`src/rtl/spi_prefetch_fifo.sv`:
```
// Prefetching read FIFO in front of a word-serial SPI flash controller.
// Keeps at most one word request outstanding and only asks when a free slot is guaranteed.
module spi_prefetch_fifo #(
  parameter int unsigned DATA_WIDTH_BYTES = 2,
  parameter int unsigned DEPTH            = 4
) (
  input  logic                        clk,
  input  logic                        rstn,
  input  logic                        start_read,
  input  logic                        stop_read,
  input  logic                        pop,
  output logic [8*DATA_WIDTH_BYTES-1:0] data_out,
  output logic                        data_valid,
  output logic [$clog2(DEPTH):0]      level,
  output logic                        underflow,
  output logic                        spi_start_read,
  output logic                        spi_continue_read,
  output logic                        spi_stop_read,
  input  logic [8*DATA_WIDTH_BYTES-1:0] spi_data,
  input  logic                        spi_busy
);

  localparam int unsigned W    = 8 * DATA_WIDTH_BYTES;
  localparam int unsigned PtrW = $clog2(DEPTH);
  localparam logic [PtrW:0] Full = (PtrW + 1)'(DEPTH);

  typedef enum logic {StIdle, StActive} state_e;

  state_e          state_q, state_d;
  logic [W-1:0]    mem_q [DEPTH];
  logic [PtrW-1:0] wr_ptr_q, wr_ptr_d;
  logic [PtrW-1:0] rd_ptr_q, rd_ptr_d;
  logic [PtrW:0]   level_q, level_d;
  logic            inflight_q, inflight_d;
  logic            seen_busy_q, seen_busy_d;
  logic            underflow_q, underflow_d;
  logic            flush, capture, pop_ok, empty;

  always_comb begin
    empty   = (level_q == '0);
    flush   = start_read | stop_read;
    capture = inflight_q & seen_busy_q & ~spi_busy;
    pop_ok  = pop & ~empty;

    // Request pulses are gated by reset so nothing leaks to the controller while in reset.
    spi_stop_read     = rstn & stop_read;
    spi_start_read    = rstn & start_read & ~stop_read;
    spi_continue_read = rstn & (state_q == StActive) & ~inflight_q & ~capture & ~flush &
                        (level_q < Full);

    data_valid = ~empty;
    data_out   = empty ? '0 : mem_q[rd_ptr_q];
    level      = level_q;
    underflow  = underflow_q;
  end

  always_comb begin
    state_d     = state_q;
    wr_ptr_d    = wr_ptr_q;
    rd_ptr_d    = rd_ptr_q;
    level_d     = level_q;
    inflight_d  = inflight_q;
    seen_busy_d = seen_busy_q;
    underflow_d = (underflow_q | (pop & empty)) & ~start_read;

    if (inflight_q && spi_busy) seen_busy_d = 1'b1;
    if (capture) begin
      inflight_d  = 1'b0;
      seen_busy_d = 1'b0;
      wr_ptr_d    = wr_ptr_q + PtrW'(1);
    end
    if (spi_continue_read) inflight_d = 1'b1;
    if (pop_ok) rd_ptr_d = rd_ptr_q + PtrW'(1);

    case ({capture, pop_ok})
      2'b10:   level_d = level_q + (PtrW + 1)'(1);
      2'b01:   level_d = level_q - (PtrW + 1)'(1);
      default: level_d = level_q;
    endcase

    // Flush beats any capture or pop in the same cycle; stop beats start.
    if (stop_read) begin
      state_d     = StIdle;
      inflight_d  = 1'b0;
      seen_busy_d = 1'b0;
      wr_ptr_d    = '0;
      rd_ptr_d    = '0;
      level_d     = '0;
    end else if (start_read) begin
      state_d     = StActive;
      inflight_d  = 1'b1;
      seen_busy_d = 1'b0;
      wr_ptr_d    = '0;
      rd_ptr_d    = '0;
      level_d     = '0;
    end
  end

  always_ff @(posedge clk) begin
    if (!rstn) begin
      state_q     <= StIdle;
      wr_ptr_q    <= '0;
      rd_ptr_q    <= '0;
      level_q     <= '0;
      inflight_q  <= 1'b0;
      seen_busy_q <= 1'b0;
      underflow_q <= 1'b0;
    end else begin
      state_q     <= state_d;
      wr_ptr_q    <= wr_ptr_d;
      rd_ptr_q    <= rd_ptr_d;
      level_q     <= level_d;
      inflight_q  <= inflight_d;
      seen_busy_q <= seen_busy_d;
      underflow_q <= underflow_d;
    end
  end

  always_ff @(posedge clk) begin
    if (rstn && capture && !flush) mem_q[wr_ptr_q] <= spi_data;
  end

endmodule

```
`config.mk`:
```
export PLATFORM = asap7
export DESIGN_NAME = spi_prefetch_fifo
export DESIGN_NICKNAME = d
export VERILOG_FILES = /design/src/rtl/spi_prefetch_fifo.sv
export SDC_FILE = /design/constraint.sdc
export NUM_CORES = 1
export LEC_CHECK = 0
export BUFFER_PORTS_ARGS = -buffer_cell BUFx2_ASAP7_75t_R
export CORE_ASPECT_RATIO = 2
export CORE_MARGIN = 2.5
export CORE_UTILIZATION = 46
export CORNER = BC
export DETAILED_ROUTE_END_ITERATION = 10
export PLACE_DENSITY = 0.69
export RECOVER_POWER = 25
export SLEW_MARGIN = 20
export SYNTH_ARGS = -nofsm -noshare
export SYNTH_HDL_FRONTEND = slang
export SYNTH_SLANG_ARGS = --single-unit
```
`constraint.sdc`:
```
# times in ps, capacitances in fF
create_clock -name clk -period 167 [get_ports clk]
set_input_delay 33.4 -clock clk [delete_from_list [all_inputs] [get_ports clk]]
set_output_delay 33.4 -clock clk [all_outputs]
set_load 5 [all_outputs]
```
`asap7_excerpts/config.mk`:
```
# From asap7/config.mk (excerpt)
# The design's config.mk overrides what is set with ?=.
export DONT_USE_CELLS          = *x1p*_ASAP7* *xp*_ASAP7*
export DONT_USE_CELLS          += SDF* ICG*
export IO_PLACER_H             ?= M4
export IO_PLACER_V             ?= M5
export PLACE_DENSITY ?= 0.60
export MIN_ROUTING_LAYER       ?= M2
export MIN_CLK_ROUTING_LAYER   ?= M4
export MAX_ROUTING_LAYER       ?= M7
```
`asap7_excerpts/tech.lef`:
```
# From asap7/lef/asap7_tech_1x_201209.lef (excerpt)
LAYER M2
  TYPE ROUTING ;
  DIRECTION HORIZONTAL ;
  WIDTH 0.018 ;
  PITCH 0.045 0.036 ;
END M2
LAYER M3
  TYPE ROUTING ;
  DIRECTION VERTICAL ;
  PITCH 0.036 ;
  WIDTH 0.018 ;
END M3
LAYER M4
  TYPE ROUTING ;
  DIRECTION HORIZONTAL ;
  PITCH 0.048 ;
  WIDTH 0.024 ;
END M4
LAYER M5
  TYPE ROUTING ;
  DIRECTION VERTICAL ;
  PITCH 0.048 ;
  WIDTH 0.024 ;
END M5
LAYER M6
  TYPE ROUTING ;
  DIRECTION HORIZONTAL ;
  PITCH 0.064 ;
  WIDTH 0.032 ;
END M6
LAYER M7
  TYPE ROUTING ;
  DIRECTION VERTICAL ;
  PITCH 0.064 ;
  WIDTH 0.032 ;
  TYPE ROUTING ;
  DIRECTION VERTICAL ;
END M7
# From asap7/lef/asap7sc7p5t_28_R_1x_220121a.lef (excerpt)
SITE asap7sc7p5t
  CLASS CORE ;
  SIZE 0.054 BY 0.270 ;
END asap7sc7p5t
```
`asap7_excerpts/setRC.tcl`:
```
# From asap7/setRC.tcl (excerpt)
# kohm/um and fF/um, for estimates until the routed wires are extracted.
set_layer_rc -layer M2 -resistance 4.62311E-02 -capacitance 1.84542E-01
set_layer_rc -layer M3 -resistance 3.63251E-02 -capacitance 1.53955E-01
set_layer_rc -layer M4 -resistance 2.03083E-02 -capacitance 1.89434E-01
set_layer_rc -layer M5 -resistance 1.93005E-02 -capacitance 1.71593E-01
set_layer_rc -layer M6 -resistance 1.18619E-02 -capacitance 1.76146E-01
set_layer_rc -layer M7 -resistance 1.25311E-02 -capacitance 1.47030E-01
set_wire_rc -signal -resistance 3.23151E-02 -capacitance 1.73323E-01
set_wire_rc -clock -resistance 5.13971E-02 -capacitance 1.44549E-01
```
`asap7_excerpts/cells.lib`:
```
/* Parts of the Liberty data used for synthesis and timing (excerpt, values as in the source). It
   holds, for a selection of cell families, the type with the most total area after synthesis of the
   first run. Some cells of the worst setup path after layout of the first run are included. Delay
   tables are given for some arcs of that path, cut to the rows and columns near its slews and
   loads. Where several tables fit an arc's edges, the slowest sets its delay; tables that set no
   delay on this path are left out. All files have the units and conditions of the first. Other
   cells, attributes and tables are omitted. */
/* asap7/lib/NLDM/asap7sc7p5t_INVBUF_RVT_FF_nldm_220122.lib.gz */
library (asap7sc7p5t_INVBUF_RVT_FF_nldm_211120) {
  delay_model : table_lookup;
  capacitive_load_unit (1,ff);
  leakage_power_unit : "1pW";
  time_unit : "1ps";
  voltage_unit : "1V";
  nom_temperature : 0;
  nom_voltage : 0.77;
  operating_conditions (PVT_0P77V_0C) {
    process : 1;
    temperature : 0;
    voltage : 0.77;
  }
  lu_table_template (delay_template_7x7_x1) {
    variable_1 : input_net_transition;
    variable_2 : total_output_net_capacitance;
  }
  cell (BUFx3_ASAP7_75t_R) {
    area : 0.08748;
    pin (Y) {
      direction : output;
      function : "A";
      timing () {
        related_pin : "A";
        timing_sense : positive_unate;
        timing_type : combinational;
        cell_fall (delay_template_7x7_x1) {
          index_1 ("5, 10");
          index_2 ("1.44, 2.88, 5.76, 11.52");
          values ( \
            "12.1753, 13.7857, 16.5021, 21.2998", \
            "13.7892, 15.4008, 18.1104, 22.91" \
          );
        }
      }
    }
    pin (A) {
      direction : input;
      capacitance : 0.693513;
    }
  }
  cell (BUFx6f_ASAP7_75t_R) {
    area : 0.1458;
    pin (Y) {
      direction : output;
      function : "A";
      timing () {
        related_pin : "A";
        timing_sense : positive_unate;
        timing_type : combinational;
        cell_rise (delay_template_7x7_x1) {
          index_1 ("5, 10, 20");
          index_2 ("5.76, 11.52");
          values ( \
            "12.8783, 15.8158", \
            "14.4453, 17.3573", \
            "17.0001, 19.9247" \
          );
        }
      }
    }
    pin (A) {
      direction : input;
      capacitance : 1.33316;
    }
  }
}
/* asap7/lib/NLDM/asap7sc7p5t_OA_RVT_FF_nldm_211120.lib.gz */
library (asap7sc7p5t_OA_RVT_FF_nldm_211120) {
  lu_table_template (delay_template_7x7_x1) {
    variable_1 : input_net_transition;
    variable_2 : total_output_net_capacitance;
  }
  cell (OA211x2_ASAP7_75t_R) {
    area : 0.11664;
    pin (Y) {
      direction : output;
      function : "(A1 * B * C) + (A2 * B * C)";
      timing () {
        related_pin : "B";
        timing_sense : positive_unate;
        timing_type : combinational;
        when : "(A1 * A2 * C)";
        cell_fall (delay_template_7x7_x1) {
          index_1 ("5, 10");
          index_2 ("1.44, 2.88, 5.76");
          values ( \
            "25.5709, 28.4498, 33.0229", \
            "27.1545, 30.0301, 34.6137" \
          );
        }
      }
    }
    pin (A1) {
      direction : input;
      capacitance : 0.541166;
    }
    pin (A2) {
      direction : input;
      capacitance : 0.570419;
    }
    pin (B) {
      direction : input;
      capacitance : 0.437017;
    }
    pin (C) {
      direction : input;
      capacitance : 0.447261;
    }
  }
  cell (OA21x2_ASAP7_75t_R) {
    area : 0.10206;
    leakage_power () {
      value : 118.393;
    }
    pin (Y) {
      direction : output;
      function : "(A1 * B) + (A2 * B)";
    }
    pin (A1) {
      direction : input;
      capacitance : 0.618357;
    }
    pin (A2) {
      direction : input;
      capacitance : 0.64849;
    }
    pin (B) {
      direction : input;
      capacitance : 0.636321;
    }
  }
}
/* asap7/lib/NLDM/asap7sc7p5t_SIMPLE_RVT_FF_nldm_211120.lib.gz */
library (asap7sc7p5t_SIMPLE_RVT_FF_nldm_250407) {
  lu_table_template (delay_template_7x7) {
    variable_1 : input_net_transition;
    variable_2 : total_output_net_capacitance;
  }
  cell (NAND2x1_ASAP7_75t_R) {
    area : 0.08748;
    cell_leakage_power : 73.0228;
    leakage_power () {
      value : 73.0228;
    }
    pin (Y) {
      direction : output;
      function : "(!A) + (!B)";
      timing () {
        related_pin : "B";
        timing_sense : negative_unate;
        timing_type : combinational;
        cell_fall (delay_template_7x7) {
          index_1 ("10, 20, 40");
          index_2 ("0.72, 1.44");
          values ( \
            "6.2146, 8.04685", \
            "7.52647, 9.95867", \
            "9.01385, 12.2779" \
          );
        }
      }
    }
    pin (A) {
      direction : input;
      capacitance : 1.07898;
    }
    pin (B) {
      direction : input;
      capacitance : 1.08055;
    }
  }
}
/* asap7/lib/NLDM/asap7sc7p5t_SEQ_RVT_FF_nldm_220123.lib */
library (asap7sc7p5t_SEQ_RVT_FF_nldm_220123) {
  lu_table_template (delay_template_7x7) {
    variable_1 : input_net_transition;
    variable_2 : total_output_net_capacitance;
  }
  cell (DFFHQNx1_ASAP7_75t_R) {
    area : 0.2916;
    leakage_power () {
      value : 150.698;
    }
    pin (QN) {
      direction : output;
      function : "IQN";
    }
    pin (CLK) {
      direction : input;
      capacitance : 0.52201;
    }
    pin (D) {
      direction : input;
      capacitance : 0.62135;
    }
    ff (IQN,IQNN) {
      clocked_on : "CLK";
      next_state : "!D";
    }
  }
  cell (DFFHQNx2_ASAP7_75t_R) {
    area : 0.30618;
    pin (QN) {
      direction : output;
      function : "IQN";
      timing () {
        related_pin : "CLK";
        timing_sense : non_unate;
        timing_type : rising_edge;
        cell_rise (delay_template_7x7) {
          index_1 ("5, 10, 20");
          index_2 ("1.44, 2.88");
          values ( \
            "39.372, 43.2268", \
            "40.9389, 44.7913", \
            "43.5267, 47.3786" \
          );
        }
      }
    }
    pin (CLK) {
      direction : input;
      capacitance : 0.521959;
    }
    pin (D) {
      direction : input;
      capacitance : 0.621553;
    }
    ff (IQN,IQNN) {
      clocked_on : "CLK";
      next_state : "!D";
    }
  }
}
```
======== Yosys cells after proc, flatten, opt, wreduce, memory -nomap -nowiden ========
Memories as Yosys holds them, arrays and structs flattened. A register that Yosys moved wholly into a read port is not among the register bits.
Index checks and enable logic that the tools add are counted.
word-level totals
  output and inout port bits .............. 24
  memories kept ........................... 1
  register bits ........................... 11
  RAM bits ................................ 64
  bits of input ports ..................... 22
  logic and storage cells ................. 57
operators by class
  reduce and logical (&&, ||, !) cells .... 10
  $lt $le $gt $ge ......................... 1
  add/subtract/negate cells ............... 4
  equality and inequality tests ........... 2
  multiplexer cells ....................... 9
  bitwise operators ....................... 23
memory list
  memory  depth  width  read ports  clocked after Yosys merged registers in  wr ports  RTL line  text
  mem_q   4      16     1           1                                        1         30        logic [W-1:0] mem_q [DEPTH];
operators with widths
  kind                 count
  $mux 16              1
  $and 1x1->1          13
  $not 1->1            8
  $pmux 3 s2           1
  $mux 1               5
  $add 2x1->2 const B  2
  $mux 2               2
  $reduce_or 4->1      1
  $add 3x1->3 const B  1
  $logic_and 1x1->1    3
  $logic_not 3->1      1
  $lt 3x3->1 const B   1
  $reduce_bool 3->1    1
  $reduce_or 3->1      1
  $sub 3x1->3 const B  1
  $eq 2x1->1 const B   1
  $eq 2x2->1 const B   1
  $or 1x1->1           2
  $reduce_bool 2->1    1
  $reduce_or 2->1      1
  $logic_not 1->1      1

======== Depth between registers and ports, before layout ========
Gate-level depths: netlist of the first run.
  depth in word-level cells ............... 8
  depth in mapped cells ................... 7
  depth with buffers taken out ............ 4

======== Worst setup path before layout of the first run ========
No wires, ideal clock.
  path kind ............................... flip-flop to flip-flop
  start ................................... reg inflight_q
  end ..................................... mem mem_q[2][10] (netlist name)
  data required time ...................... 152.0 ps
  path buffers ............................ 2
  stages on the path, launching flop included .. 7
  data arrival time ....................... 176.6 ps
  period minus slack after synthesis ...... 191.6 ps
  slack ................................... -24.6 ps
  cells stage by stage .................... DFFHQNx1 > OR3x2 > OR5x1 > BUFx6f > NOR2x2 > BUFx6f > OA21x2
between the ends
  cells in the longest elaborated chain, start to end .. 6
RTL lines
  item                            RTL line  text
  start, declared                 34        logic inflight_q, inflight_d;
  start signal, assigned          113       inflight_q <= inflight_d;
  $and 1x1->1 (2 in a row)        42        capture = inflight_q & seen_busy_q & ~spi_busy;
  $logic_and 1x1->1 (2 in a row)  120       if (rstn && capture && !flush) mem_q[wr_ptr_q] <= spi_data;
  $mux 1                          120
  $mux 1 (implied by the code)    120
  end, declared                   30
Every way passes these cells.

======== Cells and area after synthesis of the first run, for the excerpt's cell types ========
cells by type
  library cell                   count  area (um2)
  DFFHQNx1                       77     22.453
  OA21x2                         50     5.103
  NAND2x1                        55     4.811
  OA211x2                        34     3.966
  BUFx6f                         4      0.583
  BUFx3                          2      0.175
  types not in the excerpt (21)  204    16.417
  total                          426    53.509

======== Slew, load and delay along the final worst setup path of the first run ========
Loads are pin plus wire capacitance. Wire resistance can move a delay away from a plain table lookup.
launch
  path kind ............................... flip-flop to output port
  clock arrival at the launching flip-flop .. 46.1 ps
arcs
  library cell  timing arc  transitions   input wire delay (ps)  input transition (ps)  load capacitance (fF)  arc delay (ps)  output arrival (ps)
  DFFHQNx2      CLK to QN   rise to rise  0.0                    16.7                   1.54                   42.9            89.0
  BUFx6f        A to Y      rise to rise  0.1                    15.3                   11.36                  18.1            107.2
  BUFx6f        A to Y      rise to rise  1.0                    15.9                   10.97                  16.6            124.8
  NAND2x1       B to Y      rise to fall  4.2                    20.6                   0.83                   7.9             137.0
  OA211x2       B to Y      fall to fall  0.1                    9.9                    0.79                   25.8            162.9
  OA21x2        A2 to Y     fall to fall  0.1                    9.5                    1.15                   17.6            180.5
  BUFx3         A to Y      fall to fall  0.2                    7.3                    5.26                   16.3            197.1
end of the path
  data arrival time ....................... 197.9 ps
  data required time ...................... 133.6 ps
  slack ................................... -64.3 ps

==> results.toml, run 1 <==
[timing]
setup_ws_ps = -64.28
holdWs_ps = 2.290
setup_viol = 85
period_share_pct = 138.5
min_period_ps = 231.3
max_freq_ghz = 4.324
grt_setup_unrepaired = "true"
clock_skew_ps = 2.553
max_slew_margin_pct = 85.74
hold_viol_final = 0
tightest_slew_ps = 45.63
drv_slew = 0

[yosys]
ys_seq_elements = 77
yosysWarningCount = 1
netlist_instances = 426
synth_cell_type_count = 27
avgSynthCellArea_um2 = 0.1256
syn_area_um2 = 53.51
ys_seq_area_share_pct = 41.96
synth.net_count = 448

[cts]
cts-buffers-inserted = 9
htreeDepth = 3
cts_root_buffer = "BUFx4"
clock_path_buffers = 2
cts.sinks = 77
clkTransAtPathRegs_ps = 19
cts_tree = "done"
cts_hold_buf = 0
clk_latency_ps = 47

[route]
routed-via-count = 4030
drt-total-wl_mm = 1.308
dr.pass1.iters = 4
drc = 0
viasPerCell = 6.438
ant_nets = 0
drtIter0Drc = 99
routedWlPerCell_um = 2.089

[hold_path]
hold_path.class = "in2reg"
min_from = "spi_data[12]"
whs_path_depth = 2

[critical_path]
start_kind = "flop"
crit_type = "reg2out"
worst-r2r-cell-count = 6
critPathMaxFanout = 9
critPathMaxStageDelay_ps = 43
crit_path_frequent_cell = "BUFx6f"
cp-end-kind = "output port"
path_buf_inv = 3
r2r_start = "inflight_q"
critPathSlowestCell = "DFFHQNx2"
critPathArrivalTime_ps = 198
cp_top_family = "buffers and inverters"
path_depth = 6
path_cells = "BUFx6f, BUFx6f, NAND2x1, OA211x2, OA21x2, BUFx3"
cp.required_ps = 134

[grt]
grt_max_degree = 36
overflow = 0
grt_pass1_wl_mm = 1.980
grt_pass1_vias = 3816
gr-usage-all-layers_pct = 6.133

[floorplan]
die-height_um = 20.25
dieWidth_um = 12.63
initial_core_util_pct = 47.66
row_count = 55
ios = 46
core_area_um2 = 112.3
dieArea_um2 = 255.7

[power]
finalPower_uw = 1209
pwr_density_cell_nw_per_um2 = 17800
p_leak_uw = 0.05577
pwr-share-seq_pct = 58.3
ir_drop_uv = 4007
p_sw_share_pct = 23.42
clockPowerShare_pct = 36.6
p_switching_uw = 283.2
pwr-share-comb_pct = 5.0
p_int_uw = 925.7

[placement]
port_buffers = 45
hpwlAfterDp_um = 882.3
place_ws_ps = -14.52
finalWeightedCongestion = 0.5373

[final_layout]
areaGrowthSynthToFinish_pct = 26.92
final_util_pct = 60.49
antennaDiodeCount = 0
nNetsFinal = 534
drive_above_1_share_pct = 49.42

[outcome]
status = "complete, but fails checks"
violations = "setup timing"

[run]
drv_cap = 0
power by group through the flow:
stage | Combinational (uW) | Sequential, uW | Clock [uW]
2_1_floorplan | 28.0 | 731 | 0
3_3_place_gp | 57.9 | 731 | 0
3_5_place_dp | 58.4 | 731 | 0
4_1_cts | 59.2 | 705 | 442
5_1_grt | 63.2 | 705 | 461
6_report | 60.8 | 705 | 443
cells in the final DEF (no fill, tap or decap), types with 27 or more instances in the layout:
cell,count
AND3x1,40
AO21x1,34
BUFx2,27
BUFx3,43
BUFx6f,33
DFFHQNx1,75
INVx1,59
NAND2x1,38
OA211x2,34
OA21x2,50
final cells by class:
cell class	count	area [um^2]
inverters	63	2.858
multi-input cells	257	26.93
clock buffers	12	1.298
clock inverters	3	0.2479
repair buffers	104	10.89
fillers	622	44.35
flip-flops and latches	77	22.48
well taps	110	3.208
what timing repair did:
action	in CTS	in global routing
setup endpoints to repair	77	88
pin swaps	14	6
resized for setup	77	25
hold endpoints to repair	0	0
setup buffers	7	8
cloned	11	0
metal layers:
metal	wire length [um]	global-route usage, %	vias to the layer above
M5	42	1.759	0
M1	-	-	1590
M6	0	0	0
M7	0	0	-
M3	742	14.76	228
M2	386	10.15	2175
M4	137	2.650	37
path summary, 6_finish.rpt:
kind             endpoint  slack [ps]
max           data_out[5]         -64
min          mem_q[0][12]           2
max reg2reg   mem_q[3][6]         -10
min reg2reg   mem_q[3][4]          45
flip-flops by register name (all words and copies together) (netlist names), named ones only:
name,flops
level,3
wr_ptr_q,2
rd_ptr_q,2
seen_busy_q,1
inflight_q,1
mem_q,64
underflow,1
state_q,1
through the flow:
stage	cell area [um^2]	setup TNS, ps	cells
2_1_floorplan	53.98	-587.2	426
3_3_place_gp	61.25	-864.7	590
3_5_place_dp	61.25	-891.9	590
4_1_cts	66.35	-1284	622
5_1_grt	67.91	-1845	626
6_report	67.91	-1450	626
synthesized netlist by cell type:
| cell type | number | area share [%] |
|---|---|---|
| AND2x2 | 7 | 1.1 |
| OAI21x1 | 1 | 0.22 |
| XNOR2x2 | 6 | 1.8 |
| NOR2x1 | 1 | 0.16 |
| DFFHQNx1 | 77 | 42 |
| BUFx12f | 1 | 0.49 |
| NOR3x1 | 2 | 0.60 |
| OR3x4 | 6 | 1.5 |
| OR5x1 | 2 | 0.44 |
| NAND3x1 | 1 | 0.30 |
| OR4x2 | 1 | 0.22 |
| OR3x2 | 1 | 0.19 |
| AO21x1 | 34 | 5.6 |
| AND3x1 | 40 | 6.5 |
| NAND2x1 | 55 | 9.0 |
| OA211x2 | 34 | 7.4 |
| AND5x1 | 1 | 0.22 |
| INVx1 | 63 | 5.1 |
| BUFx4f | 2 | 0.44 |
| OR3x1 | 10 | 1.6 |
| OA21x2 | 50 | 9.5 |
| NOR2x2 | 1 | 0.27 |
| BUFx6f | 4 | 1.1 |
| BUFx2 | 21 | 2.9 |
| AND4x2 | 2 | 0.44 |
| BUFx3 | 2 | 0.33 |
| AND5x2 | 1 | 0.54 |
cell families (layout without fill, tap and decap cells):
logic type	Yosys count	after routing	synth area share [%]
buffers and inverters	93	182	10.35
DFF	77	77	41.96
and+or+nand+nor	131	132	23.16
AOI/OAI and AO/OA	119	119	22.72
xor gates and xnor gates	6	6	1.798
Power figures use the tool's default switching activity.
==> run 2, diff against run 1 <==
--- a/config.mk
+++ b/config.mk
@@ -8,10 +8,10 @@
 export BUFFER_PORTS_ARGS = -buffer_cell BUFx2_ASAP7_75t_R
 export CORE_ASPECT_RATIO = 2
 export CORE_MARGIN = 2.5
-export CORE_UTILIZATION = 46
+export CORE_UTILIZATION = 51
 export CORNER = BC
 export DETAILED_ROUTE_END_ITERATION = 10
-export PLACE_DENSITY = 0.69
+export PLACE_DENSITY = 0.75
 export RECOVER_POWER = 25
 export SLEW_MARGIN = 20
 export SYNTH_ARGS = -nofsm -noshare
==> run 2 against run 1 <==
  * The run still ends with setup timing unresolved
  * Via count up 0.40%
  * Non-clock buffer count unchanged
  * Critical path type unchanged
  * Utilization up 7.3 points
==> results.toml, run 2 (synthesis gave the netlist of run 1 again) <==
[outcome]
status = "complete, but fails checks"
violations = "setup timing"

[floorplan]
core_area_um2 = 100.8
ios = 46
die-height_um = 19.48
dieWidth_um = 12.24
dieArea_um2 = 238.5
row_count = 52
initial_core_util_pct = 53.07

[cts]
cts.sinks = 77
htreeDepth = 3
clk_latency_ps = 47
cts_root_buffer = "BUFx4"
cts-buffers-inserted = 9
clock_path_buffers = 2
cts_tree = "done"
clkTransAtPathRegs_ps = 17

[placement]
hpwlAfterDp_um = 845.1
port_buffers = 45
place_ws_ps = -16.69
finalWeightedCongestion = 0.5359
placed_cells = 580

[timing]
clock_skew_ps = 2.942
hold_viol_final = 0
max_freq_ghz = 4.235
setup_viol = 85
drv_slew = 0
period_share_pct = 141.4
max_slew_margin_pct = 86.97
holdWs_ps = 3.713
min_period_ps = 236.1
tns_ps = -1533
setup_ws_ps = -69.13
tightest_slew_ps = 41.71
grt_setup_unrepaired = "true"

[route]
drc = 0
drt-total-wl_mm = 1.331
routedWlPerCell_um = 2.143
routed-via-count = 4046
dr.pass1.iters = 3
ant_nets = 0
viasPerCell = 6.515
drtIter0Drc = 90

[critical_path]
critPathMaxFanout = 28
start_kind = "flop"
critPathArrivalTime_ps = 203
crit_type = "reg2out"
cp.required_ps = 134
cp-end-kind = "output port"

[final_layout]
layout_commonest_cell = "DFFHQNx1"
largest-register = "mem_q"
drive_above_1_share_pct = 49.32
fin_cells = 621
antennaDiodeCount = 0
layout_common_cells = "75 x DFFHQNx1, 58 x INVx1, 50 x OA21x2"
largest_reg_flops = 64
nNetsFinal = 535
fillers = 523
areaGrowthSynthToFinish_pct = 27.85

[power]
finalPower_uw = 1226
p_leak_uw = 0.05707
pwr_density_cell_nw_per_um2 = 17910
ir_drop_uv = 5032

[grt]
gr-usage-all-layers_pct = 6.338
overflow = 0
grt_max_degree = 29
gr-usage-m4_pct = 2.894
use_m3_pct = 14.56
grt_pass1_wl_mm = 1.904
grt-busiest-layer = "M3"
grt_pass1_vias = 3750
use_m2_pct = 10.84

[run]
drv_cap = 0

[hold_path]
hold_path.class = "in2reg"
run 2: cell count changes in the layout (fill, tap and decap cells not counted), sizes merged:
cell	change
INV	-3
NAND2	+1
BUF	+3
run 2: path summary, 6_finish.rpt:
kind                     start            to  slack, ps  cells past startpoint
setup reg to reg    inflight_q   mem_q[1][3]        -16                      7
hold reg to reg   mem_q[3][10]  mem_q[3][10]         45                      2
hold / removal    spi_data[10]  mem_q[0][10]          4                      2
setup / recovery          flop   data_out[3]        -69                      5
run 2: power breakdown:
part / internal, uW / switching [uW]
Clock: 227 / 233
Combinational: 29.8 / 29.9
Sequential: 701 / 4.72
Total: 958 / 268
run 2: area by class of cell:
type / instances / area [um^2] / share of cell area (%)
sequential: 77 / 22.48 / 32.86
tap: 104 / 3.033 / 4.433
inverter: 63 / 2.887 / 4.220
timing repair buffer: 104 / 11.47 / 16.77
multi-input combinational: 258 / 26.89 / 39.30
clock buffer: 15 / 1.648 / 2.408
run 2: repair_timing:
action | in CTS | in global routing
setup endpoints to repair | 65 | 77
resized for setup | 75 | 35
setup buffers | 6 | 8
gates cloned | 8 | 5
pin swaps | 21 | 10
hold buffers | 1 | 0
endpoints found under the hold margin | 1 | 0
run 2: per-layer routing:
metal,routed length (um),up-vias,part of all wire [%]
M1,-,1593,-
M2,394,2182,30
M3,744,242,56
M4,145,29,11
M5,46,0,3.5
M6,0,0,0
M7,0,-,0
run 2: through the flow:
step	utilization, %	cell area (um^2)
final	67.84	68.41
after global routing	67.84	68.41
after floorplan	-	53.98
after detailed placement	60.28	60.78
after CTS	65.43	65.97
after global placement	60.28	60.78
run 2: critical path, cell delays in order, from the launching register on:
cell and delay, ps:
DFFHQNx2 48, BUFx10 24, NAND2x1 8, OA211x2 26, OA21x2 19, BUFx2 20
==> run 3, diff against run 2 <==
--- a/config.mk
+++ b/config.mk
@@ -12,7 +12,7 @@
 export CORNER = BC
 export DETAILED_ROUTE_END_ITERATION = 10
 export PLACE_DENSITY = 0.75
-export RECOVER_POWER = 25
+export RECOVER_POWER = 100
 export SLEW_MARGIN = 20
 export SYNTH_ARGS = -nofsm -noshare
 export SYNTH_HDL_FRONTEND = slang
==> run 3 against run 2 <==
  * The flow still finishes with violations (setup timing)
  * Combinational power is essentially flat
  * Sequential power is essentially flat
  * Critical path type unchanged
  * Via count hardly changed
  * Clock-buffer cell count stayed put
  * Largest power group unchanged
  * First-iteration DRC count is 5.6% higher
  * Sequential share of layout area grew 0.084 points
  * Cell count did not move
  * Power about the same
  * Flip-flop and latch count stayed put
  * Clock skew decreased by 0.13 ps
  * Utilization shrank 0.17 points
==> results.toml, run 3 (synthesis gave the netlist of run 1 again) <==
[outcome]
status = "complete, but fails checks"
violations = "setup timing"

[hold_path]
min_from = "spi_data[10]"
hold_path.class = "in2reg"
hold_path_end = "mem_q[0][10]"
whs_path_depth = 2

[critical_path]
cp-end-kind = "output port"
critPathMaxStageDelay_ps = 48
rrSetupSlack_ps = -15
start_kind = "flop"
crit_type = "reg2out"
worst-r2r-cell-count = 7
r2r_end = "mem_q[1][3]"
critPathArrivalTime_ps = 202
critPathMaxFanout = 28
path_cells = "BUFx10, NAND2x1, OA211x2, OA21x2, BUFx2"
r2r_start = "inflight_q"
cp.required_ps = 134
critPathSlowestCell = "DFFHQNx2"

[timing]
hold_viol_final = 0
period_share_pct = 140.7
tns_ps = -1537
clock_skew_ps = 2.808
setup_ws_ps = -67.97
setup_viol = 83
max_slew_margin_pct = 87.46
tightest_slew_ps = 40.14
drv_slew = 0
max_freq_ghz = 4.256
grt_setup_unrepaired = "true"
holdWs_ps = 3.769
min_period_ps = 235.0

[cts]
clock_path_buffers = 2
clkTransAtPathRegs_ps = 18
cts-buffers-inserted = 9
cts_tree = "done"
htreeDepth = 3
cts.sinks = 77
cts_root_buffer = "BUFx4"
clk_latency_ps = 47

[floorplan]
ios = 46
row_count = 52
dieWidth_um = 12.24
initial_core_util_pct = 53.07
die-height_um = 19.48
core_area_um2 = 100.8
dieArea_um2 = 238.5

[final_layout]
drive_above_1_share_pct = 49.13
final_util_pct = 67.67
fin_area_um2 = 68.23
regArea_um2 = 22.48
multiInputGateArea_um2 = 26.75
layout_common_cells = "75 x DFFHQNx1, 58 x INVx1, 50 x OA21x2"
nNetsFinal = 535
fillers = 524
layout_commonest_cell = "DFFHQNx1"
areaGrowthSynthToFinish_pct = 27.52
largest-register = "mem_q"
antennaDiodeCount = 0
largest_reg_flops = 64

[route]
drt-total-wl_mm = 1.323
routed-via-count = 4045
drtIter0Drc = 95
routedWlPerCell_um = 2.130
viasPerCell = 6.514
ant_nets = 0
dr.pass1.iters = 3
drc = 0

[grt]
gr-usage-all-layers_pct = 6.338
grt_pass1_vias = 3750
grt_pass1_wl_mm = 1.904
grt_max_degree = 29
overflow = 0

[placement]
port_buffers = 45
hpwlAfterDp_um = 845.1
postPlaceCellArea_um2 = 60.78
finalWeightedCongestion = 0.5359

[run]
drv_cap = 0

[power]
pwr_density_cell_nw_per_um2 = 17940
p_leak_uw = 0.05691
ir_drop_uv = 5024
finalPower_uw = 1224
[run 3: cell count changes in the layout (fill, tap and decap cells not counted)]
cell	change
NAND3x2	-1
NAND3x1	+1
BUFx3	-3
BUFx2	+3
[run 3: metal layers]
metal  vias to the layer above  track usage (%)  routed length (um)
M2                        2177            10.84                 397
M4                          34            2.894                 141
M7                           -                0                   0
M5                           0            2.135                  47
M6                           0                0                   0
M1                        1594                -                   -
M3                         240            14.56                 736
[run 3: through the flow]
stage	setup WS [ps]	instances
after floorplan	-18.89	426
final	-67.97	621
after global routing	-71.98	621
after global placement	-13.95	580
after CTS	-65.44	609
after detailed placement	-16.69	580
[run 3: power by group]
part | leakage (uW) | switching [uW] | internal (uW) | total, uW
Combinational | 0.0435 | 29.8 | 29.6 | 59.4
Sequential | 0.0121 | 4.72 | 701 | 706
Clock | 0.00126 | 232 | 227 | 459
Total | 0.0569 | 267 | 958 | 1220
[run 3: worst max path at each step]
stage	from	to	slack (ps)	cells after the start
3_5_place_dp	spi_busy	mem_q[0][13]	-17	6
5_1_grt	flop	data_out[6]	-72	5
3_3_place_gp	spi_busy	mem_q[2][14]	-14	6
2_1_floorplan	seen_busy_q	mem_q[2][10]	-19	6
4_1_cts	flop	data_out[3]	-65	5
6_report	flop	data_out[3]	-68	5
[run 3: cell type report]
cell class,count,share of cell area (%)
Clock buffer,15,2.415
Inverter,63,4.231
Multi-Input combinational cell,258,39.21
Sequential cell,77,32.95
Tap cell,104,4.444
Timing Repair Buffer,104,16.75
[run 3: worst max-delay path, delay by kind of cell (launching register included)]
family / cells / cell delay (ps)
AOI/OAI and AO/OA: 2 / 45
buffers and inverters: 2 / 44
DFF: 1 / 48
and+or+nand+nor: 1 / 8
[run 3: timing repair]
action / CTS / global route
endpoints found under the setup margin: 65 / 77
setup buffers: 6 / 8
hold endpoints to repair: 1 / 0
cloned: 8 / 5
resized for setup: 75 / 35
pin swaps: 21 / 10
hold buffers: 1 / 0
